===== src/rtl/btn_reader.sv =====
// Pushbutton front end: polarity fix, 2-FF synchroniser and per-button debounce.
// Produces clean levels, one-cycle press/release strobes and a wrapping press counter.
module btn_reader #(
  parameter int NUM_BTN         = 2,
  parameter int DEBOUNCE_CYCLES = 120000,
  parameter int ACTIVE_LOW      = 0
) (
  input  logic               clk,
  input  logic               rst_n,
  input  logic [NUM_BTN-1:0] btn_in,
  input  logic               count_clr,
  output logic [NUM_BTN-1:0] btn_level,
  output logic [NUM_BTN-1:0] btn_press,
  output logic [NUM_BTN-1:0] btn_release,
  output logic               any_pressed,
  output logic [7:0]         press_count
);

  localparam int                 CW       = $clog2(DEBOUNCE_CYCLES);
  localparam logic [CW-1:0]      CNT_LAST = CW'(DEBOUNCE_CYCLES - 1);
  localparam logic [NUM_BTN-1:0] POL      = (ACTIVE_LOW != 0) ? {NUM_BTN{1'b1}} : {NUM_BTN{1'b0}};

  logic [NUM_BTN-1:0] r_sync1;
  logic [NUM_BTN-1:0] r_sync2;
  logic [NUM_BTN-1:0] r_level;
  logic [NUM_BTN-1:0] r_press;
  logic [NUM_BTN-1:0] r_release;
  logic               r_any;
  logic [7:0]         r_count;
  logic [CW-1:0]      r_cnt [NUM_BTN];

  logic [NUM_BTN-1:0] w_pin;
  logic [NUM_BTN-1:0] w_level_nxt;
  logic [NUM_BTN-1:0] w_press_nxt;
  logic [NUM_BTN-1:0] w_release_nxt;
  logic [CW-1:0]      w_cnt_nxt [NUM_BTN];
  logic [7:0]         w_pop;

  assign w_pin = btn_in ^ POL;

  // A new level is accepted on the DEBOUNCE_CYCLES-th consecutive mismatching sample.
  always_comb begin
    w_level_nxt = r_level;
    w_pop       = 8'd0;
    for (int i = 0; i < NUM_BTN; i++) begin
      w_cnt_nxt[i] = '0;
      if (r_sync2[i] != r_level[i]) begin
        if (r_cnt[i] == CNT_LAST) begin
          w_level_nxt[i] = r_sync2[i];
        end else begin
          w_cnt_nxt[i] = r_cnt[i] + CW'(1);
        end
      end
    end
    w_press_nxt   = w_level_nxt & ~r_level;
    w_release_nxt = ~w_level_nxt & r_level;
    for (int i = 0; i < NUM_BTN; i++) begin
      w_pop = w_pop + {7'd0, w_press_nxt[i]};
    end
  end

  always_ff @(posedge clk) begin
    if (!rst_n) begin
      r_sync1   <= '0;
      r_sync2   <= '0;
      r_level   <= '0;
      r_press   <= '0;
      r_release <= '0;
      r_any     <= 1'b0;
      r_count   <= 8'd0;
      for (int i = 0; i < NUM_BTN; i++) begin
        r_cnt[i] <= '0;
      end
    end else begin
      r_sync1   <= w_pin;
      r_sync2   <= r_sync1;
      r_level   <= w_level_nxt;
      r_press   <= w_press_nxt;
      r_release <= w_release_nxt;
      r_any     <= |w_level_nxt;
      // Clear wins over presses accepted on the same edge.
      r_count   <= count_clr ? 8'd0 : r_count + w_pop;
      for (int i = 0; i < NUM_BTN; i++) begin
        r_cnt[i] <= w_cnt_nxt[i];
      end
    end
  end

  assign btn_level   = r_level;
  assign btn_press   = r_press;
  assign btn_release = r_release;
  assign any_pressed = r_any;
  assign press_count = r_count;

endmodule


===== config.mk =====
export PLATFORM = ihp-sg13g2
export DESIGN_NAME = btn_reader
export DESIGN_NICKNAME = d
export VERILOG_FILES = /design/src/rtl/btn_reader.sv
export SDC_FILE = /design/constraint.sdc
export NUM_CORES = 1
export LEC_CHECK = 0
export BUFFER_PORTS_ARGS = -buffer_cell sg13g2_buf_2
export CORE_ASPECT_RATIO = 0.75
export CORE_MARGIN = 24
export CORE_UTILIZATION = 45
export CTS_CLUSTER_SIZE = 8
export DETAILED_ROUTE_END_ITERATION = 10
export PLACE_DENSITY = 0.69
export RECOVER_POWER = 100
export SKIP_CTS_REPAIR_TIMING = 1
export SYNTH_ARGS = -nofsm -noshare
export SYNTH_HDL_FRONTEND = slang
export SYNTH_SLANG_ARGS = --single-unit

===== constraint.sdc =====
create_clock -name clk -period 1.3 [get_ports clk]
set_input_delay 0.26 -clock clk [delete_from_list [all_inputs] [get_ports clk]]
set_output_delay 0.26 -clock clk [all_outputs]
set_load 0.005 [all_outputs]

==> results of run 1 <==
cell usage after synthesis:
cell type and instances:
nor2b_1 7, nor3_1 4, xor2_1 19, nand3b_1 2, or2_1 2, nor2_1 46
or4_1 1, and3_1 1, buf_2 5, nand2_1 18, xnor2_1 15, mux2_1 6
and4_2 1, buf_1 2, nand2b_1 7, inv_1 5, a21oi_1 8, and4_1 4
nor3_2 2, tiehi 1, nor4_1 4, nand3_1 9, a21o_1 2, dfrbpq_1 53
buf_4 2, nand4_1 9, and2_1 17, o21ai_1 4
worst max-delay path: cells and delay by family (launching register included):
kind | cells | cell delay (ns)
buffers and inverters | 1 | 0.12
muxes | 1 | 0.17
AOI/OAI and AO/OA | 1 | 0.09
and+or+nand+nor | 4 | 0.63
DFF | 1 | 0.20
kinds of logic (layout without fill, tap and decap cells):
group	Yosys count	count (layout)	share of synthesized area [%]
flip-flops	53	53	56.0
other	1	53	0.156
buffers and inverters	14	80	2.50
AO/OA/AOI/OAI	14	14	2.89
multiplexers	6	6	2.35
XOR/XNOR	34	34	10.6
AND/OR/NAND/NOR	134	134	25.5
stage by stage:
step,std cells,setup TNS (ns)
2_1_floorplan,308,-0.0933
3_3_place_gp,358,0
3_5_place_dp,358,0
4_1_cts,373,-0.0222
5_1_grt,374,-0.363
6_report,374,-0.00800
metal layers:
| layer | routed length (um) | GRT usage [%] |
|---|---|---|
| Metal2 | 3570 | 10.3 |
| Metal3 | 3540 | 8.30 |
| Metal4 | 96 | 0 |
| Metal5 | 0 | 0 |
power by group:
part	total, uW	switching [uW]	internal, uW
Sequential	2210	2.16	2200
Clock	636	348	288
Combinational	49.5	36.6	12.8
layout make-up:
type	instances	area share (%)
sequential	53	46.3
clock buffer	12	2.71
tie	53	6.84
clock inverter	3	0.290
inverter	5	0.484
multi-input combinational	188	35.0
timing repair buffer	60	8.39
layout by cell type, fill, tap and decap left out:
cell type,n
nor4_2,1
tiehi,53
nor4_1,3
buf_1,52
and4_2,1
or4_1,1
buf_4,12
nor2b_1,7
and4_1,4
nand3_1,9
a21oi_1,3
nor3_2,3
dfrbpq_1,50
nor2_2,1
nor3_1,3
a21o_1,2
xor2_1,19
nand2_1,18
nand2b_1,7
and2_1,17
mux2_1,6
nand4_1,9
dfrbpq_2,3
or2_1,2
nor2_1,45
xnor2_1,15
nand3b_1,2
buf_2,8
o21ai_1,4
and3_1,1
inv_1,8
a21oi_2,5
registers in the layout, indices dropped and copies added (netlist names):
name and cells:
r_cnt 34, press_count 8, btn_level 2, btn_press 2, btn_release 2, r_sync1 2
r_sync2 2, any_pressed 1
path summary, 6_finish.rpt:
kind / startpoint / end / cells past startpoint
setup / recovery: r_cnt[0][20] / press_count[5] / 7
hold / removal: btn_in[0] / r_sync1[0] / 2
setup reg to reg: r_cnt[0][20] / press_count[5] / 7
hold reg to reg: r_sync1[1] / r_sync2[1] / 1
==> metrics.yaml, run 1 <==
post-dp-hpwl_um: 5610
period_share_pct: 101
drtIter0Drc: 78
crit_chain: "and4_2 -> and2_1 -> and4_1 -> nand3_1 -> buf_4 -> a21oi_2 -> mux2_1"
cts-buffers-inserted: 9
relSlewSlack_pct: 90.4
antenna_found_initial: 0
critPathCaptureType: "register"
peakVddDrop_uv: 7290
core_area_um2: 9740
yosys_warnings: 1
period_needed_ns: 1.31
setup_violations: 1
rrSetupSlack_ns: -0.008
fin_worst_skew_ns: 0.00791
placed_area_um2: 5440
ys_ff_latch: 53
cp_max_fo: 8
drc: 0
worst_slack_ns: -0.00800
dr.pass1.iters: 4
fillers: 539
grt_start_max_net_pins: 9
h-tree-depth: 3
synth_top_area_share_pct: 56.0
register_area_um2: 2600
hold_viol: 0
grt_pass1_wl_um: 11400
layout-drive-gt1-share_pct: 9.09
critPathRequiredTime_ns: 1.42
synth_area_per_cell_um2: 18.1
tapCellCount: 0
grt_pass1_vias: 1942
power_density_nw_per_um2: 514
die_w_um: 165
synth_area_um2: 4640
fin_util_pct: 57.7
multiInputGateArea_um2: 1970
status: "complete, but fails checks"
hold_path_class: "in -> reg"
yosysSeqAreaShare_pct: 56.0
area_growth_pct: 21.2
rsz0062_at_grt: "true"
drtAntennaViolNets: 0
slew_violations: 0
path_class: "reg -> reg"
overflow: 0
num_rows: 22
worst_pin_slew_ns: 0.241
power_leakage_uw: 0.274
gp_congestion: 0.506
arrival_ns: 1.43
yosys.cell_types.count: 28
power_uw: 2890
wl_um: 7200
num_io_pins: 20
track_usage_pct: 4.61
cts_tree: "built"
die_area_um2: 22500
clk_latency_ns: 0.24
clkSinkCount: 53
cpPeakStageDelay_ns: 0.21
cts_buffer_depth: 2
path_clk_slew_ns: 0.05
hold_ws_ns: 0.170
dp_slack_ns: 0.0181
num_antenna_cells: 0
via_count: 1865
final_area_um2: 5620
routedWlPerCell_um: 19.3
die_h_um: 136
yosys-top-cells-area: "dfrbpq_1, nor2_1, xor2_1"
violations: "negative setup slack"
root_buffer: "buf_4"
synthCells: 256
cp-start-kind: "register"
fanout_violations: 0
initial_core_util_pct: 47.6
synth_largest_area_cell: "dfrbpq_1"
io_buffers: 19
cp_slowest_cell: "and4_2"
maxCapViolations: 0
fmax_ghz: 0.765
vias_per_cell: 4.99
final_nets: 375
No activity file was read; power rests on OpenSTA's default activity.
==> inputs of run 2 (changes only) <==
SETUP_SLACK_MARGIN = 0.1   (was default)
==> run 2 against run 1 <==
Compared with the run above: the run still ends with negative setup slack unresolved; maximum frequency shrank 4.5%; wire length is 5.4% higher; critical endpoint is now r_cnt[0][20]; clock-buffer cell count grew 1; largest cell class unchanged.
==> metrics.yaml, run 2 (same netlist as run 1, synthesis figures left out) <==
tapCellCount: 0
wl_metal4_um: 201
tns_ns: -0.267
register_area_um2: 2610
fin_worst_skew_ns: 0.00887
period_share_pct: 105
worst_slack_ns: -0.0693
path_clk_slew_ns: 0.05
cts_buffer_depth: 2
die_h_um: 136
fin_util_pct: 60.8
critPathCaptureType: "register"
core_area_um2: 9740
post-dp-hpwl_um: 5320
layout-drive-gt1-share_pct: 16.6
overflow: 0
dp_slack_ns: -0.0810
die_w_um: 165
wl_metal2_um: 3670
die_area_um2: 22500
peakVddDrop_uv: 7200
drtIter0Drc: 138
setup_violations: 10
io_buffers: 19
via_count: 2016
antenna_found_initial: 0
hold_viol: 0
routedWlPerCell_um: 19.4
dr.pass1.iters: 4
track_usage_pct: 4.37
drtAntennaViolNets: 0
h-tree-depth: 3
largest_register_ffs: 34
maxCapViolations: 0
num_antenna_cells: 0
path_class: "reg -> reg"
rsz0062_at_grt: "true"
num_io_pins: 20
status: "complete, but fails checks"
grt_start_max_net_pins: 9
fmax_ghz: 0.730
wl_um: 7590
wl_metal3_um: 3720
period_needed_ns: 1.37
violations: "negative setup slack"
cp-start-kind: "register"
initial_core_util_pct: 47.6
drc: 0
fillers: 536
gp_congestion: 0.480
area_growth_pct: 27.6
final_nets: 392
fanout_violations: 0
multiInputGateArea_um2: 2050
relSlewSlack_pct: 91.1
hold_path_class: "in -> reg"
root_buffer: "buf_4"
power_leakage_uw: 0.258
grt_pass1_vias: 1939
cts_tree: "built"
cp_max_fo: 3
layout_commonest_cell: "buf_1"
arrival_ns: 1.48
final_cell_mix: "buf_1, tiehi, dfrbpq_1"
regMostFlops: "r_cnt"
slew_violations: 0
cts-buffers-inserted: 9
hold_ws_ns: 0.174
clk_latency_ns: 0.24
critPathRequiredTime_ns: 1.41
worst_pin_slew_ns: 0.222
power_density_nw_per_um2: 492
vias_per_cell: 5.14
grt_pass1_wl_um: 11000
clkSinkCount: 53
num_rows: 22
## run 2: where the power goes
group / internal [uW] / switching [uW]
clock: 297 / 354
sequential: 2200 / 2.57
combinational: 16.8 / 37.6
total: 2520 / 395
## run 2: per-layer routing
layer	share of wire (%)	up-vias	GRT usage [%]
Metal1	-	1106	-
Metal2	48	872	9.14
Metal3	49	38	8.38
Metal4	2.6	0	0
Metal5	0	-	0
## run 2: final cells by class
type | count | area share (%)
multi-input cells | 188 | 34.6
tie cells | 53 | 6.50
clock buffers | 13 | 2.70
flip-flops and latches | 53 | 44.0
clock inverters | 3 | 0.276
repair buffers | 77 | 11.5
inverters | 5 | 0.460
## run 2: worst paths after layout
path | start | endpoint | slack [ns] | cells past startpoint
worst max-delay path | r_cnt[0][18] | r_cnt[0][20] | -0.07 | 13
worst max register to register | r_cnt[0][18] | r_cnt[0][20] | -0.07 | 13
worst min-delay path | btn_in[0] | r_sync1[0] | 0.17 | 2
worst min register to register | r_sync1[0] | r_sync2[0] | 0.27 | 1
## run 2: worst max-delay path: stages, from the launching register on
cell	delay [ns]
dfrbpq_1	0.21
buf_1	0.09
buf_1	0.08
buf_1	0.07
buf_1	0.06
buf_1	0.07
buf_1	0.07
buf_1	0.06
buf_1	0.07
buf_1	0.09
buf_8	0.09
nand3_1	0.10
xor2_1	0.12
nor2_1	0.06
## run 2: through the flow
stage / instances / power [uW] / area [um2]
6_report: 392 / 2910 / 5920
5_1_grt: 392 / 3000 / 5920
4_1_cts: 365 / 2930 / 5570
3_5_place_dp: 349 / 2280 / 5400
3_3_place_gp: 349 / 2280 / 5400
2_1_floorplan: 308 / 2270 / 5070
==> inputs of run 3 (changes only) <==
RECOVER_POWER = 50   (was 100)
==> run 3 against run 2 <==
Compared with the run above: cell area increased by 0.25%; non-clock buffer count is the same; clock-buffer cell count unchanged; largest power group unchanged; combinational power increased by 2%; maximum frequency is 1.1% higher; sequential cell count did not move; the flow still finishes with violations (negative setup slack); global-route usage is the same; first-iteration DRC count down 4.3%.
==> metrics.yaml, run 3 (same netlist as run 1, synthesis figures left out) <==
status: "complete, but fails checks"
violations: "negative setup slack"
slew_violations: 0
io_buffers: 19
worst_slack_ns: -0.0546
post-dp-hpwl_um: 5320
maxCapViolations: 0
antenna_found_initial: 0
cp_top_family: "buffers and inverters"
pwr-share-clk_pct: 22.3
layout-drive-gt1-share_pct: 17.3
path_clk_slew_ns: 0.05
relSlewSlack_pct: 91.1
rr_worst_depth: 13
num_io_pins: 20
peakVddDrop_uv: 7200
tns_ns: -0.227
fin_worst_skew_ns: 0.00917
rsz0062_at_grt: "true"
fmax_ghz: 0.738
cp_max_fo: 3
vias_per_cell: 5.14
pwr-share-comb_pct: 1.9
hold_path_class: "in -> reg"
tapCellCount: 0
num_rows: 22
crit_chain: "buf_1 -> buf_1 -> buf_1 -> buf_1 -> buf_1 -> buf_1 -> buf_1 -> buf_1 -> buf_2 -> buf_8 -> nand3_1 -> xor2_1 -> nor2_1"
h-tree-depth: 3
die_w_um: 165
fanout_violations: 0
critPathRequiredTime_ns: 1.41
worst_pin_slew_ns: 0.223
routedWlPerCell_um: 19.3
gp_congestion: 0.480
cts_tree: "built"
layout_commonest_cell: "buf_1"
period_share_pct: 104
p_sw_uw: 394
power_leakage_uw: 0.257
cp_common_cell: "buf_1"
cpPeakStageDelay_ns: 0.21
grt_pass1_wl_um: 11000
die_h_um: 136
fin_util_pct: 61.0
wl_um: 7580
cts_buffer_depth: 2
p_seq_share_pct: 75.8
multiInputGateArea_um2: 2050
area_growth_pct: 28.0
placed_area_um2: 5400
regToRegEndpoint: "r_cnt[0][20]"
overflow: 0
p_int_uw: 2520
num_antenna_cells: 0
dr.pass1.iters: 4
clkSinkCount: 53
drtIter0Drc: 132
root_buffer: "buf_4"
power_density_nw_per_um2: 491
grt_start_max_net_pins: 9
arrival_ns: 1.47
path_class: "reg -> reg"
fillers: 535
initial_core_util_pct: 47.6
critPathCaptureType: "register"
die_area_um2: 22500
period_needed_ns: 1.35
hold_viol: 0
core_area_um2: 9740
whs_endpoint: "r_sync1[0]"
final_cell_mix: "buf_1, tiehi, dfrbpq_1"
cp_slowest_cell: "dfrbpq_1"
setup_violations: 9
largest_register_ffs: 34
final_nets: 392
reg2reg_from: "r_cnt[0][18]"
min_path_cells: 2
cts-buffers-inserted: 9
track_usage_pct: 4.37
register_area_um2: 2610
grt_pass1_vias: 1939
cp.buffers_inverters: 10
min_from: "btn_in[0]"
final_cells: 392
rrSetupSlack_ns: -0.05
swShare_pct: 13.5
regMostFlops: "r_cnt"
clk_latency_ns: 0.24
final_area_um2: 5940
drc: 0
place_inst: 349
via_count: 2016
drtAntennaViolNets: 0
cp-start-kind: "register"
[run 3: changes by cell type in the layout (fill, tap and decap cells not counted)]
cell and change:
buf_4 +1, a21oi_1 -1, a21oi_2 +1, buf_2 +1
buf_1 -2
[run 3: cell type report]
cell class,instances,share of cell area (%)
flip-flops and latches,53,43.9
multi-input cells,188,34.6
repair buffers,77,11.6
tie cells,53,6.48
clock buffers,13,2.69
inverters,5,0.458
clock inverters,3,0.275
[run 3: metal layers]
| layer | GRT usage (%) | vias to the layer above | routed length (um) |
|---|---|---|---|
| Metal2 | 9.14 | 880 | 3750 |
| Metal3 | 8.38 | 29 | 3710 |
| Metal1 | - | 1105 | - |
| Metal4 | 0 | 2 | 112 |
| Metal5 | 0 | - | 1 |
[run 3: worst max-delay path by stage]
stage | from | to | slack [ns] | depth (start not counted)
global placement | r_cnt[0][19] | r_cnt[0][33] | -0.02 | 7
detailed placement | r_cnt[0][19] | r_cnt[0][33] | -0.08 | 7
floorplan | r_cnt[0][17] | press_count[6] | -0.02 | 9
finish | r_cnt[0][18] | r_cnt[0][20] | -0.05 | 13
global route | r_cnt[0][18] | r_cnt[0][20] | -0.14 | 13
CTS | r_cnt[0][20] | r_cnt[0][33] | -0.09 | 7
[run 3: per-stage QoR]
stage / power (uW) / hold WS [ns] / setup slack (ns)
3_3_place_gp: 2280 / 0.250 / -0.0216
4_1_cts: 2930 / 0.160 / -0.0941
6_report: 2910 / 0.174 / -0.0546
3_5_place_dp: 2280 / 0.251 / -0.0810
2_1_floorplan: 2270 / 0.249 / -0.0229
5_1_grt: 3010 / 0.142 / -0.144
[run 3: power groups by stage]
| stage | Combinational (uW) | Clock, uW | Sequential [uW] |
|---|---|---|---|
| after floorplan | 31.9 | 0 | 2240 |
| after global placement | 45.7 | 0 | 2240 |
| after detailed placement | 46.0 | 0 | 2240 |
| after CTS | 46.2 | 678 | 2200 |
| after global routing | 63.2 | 741 | 2200 |
| final | 55.3 | 651 | 2210 |
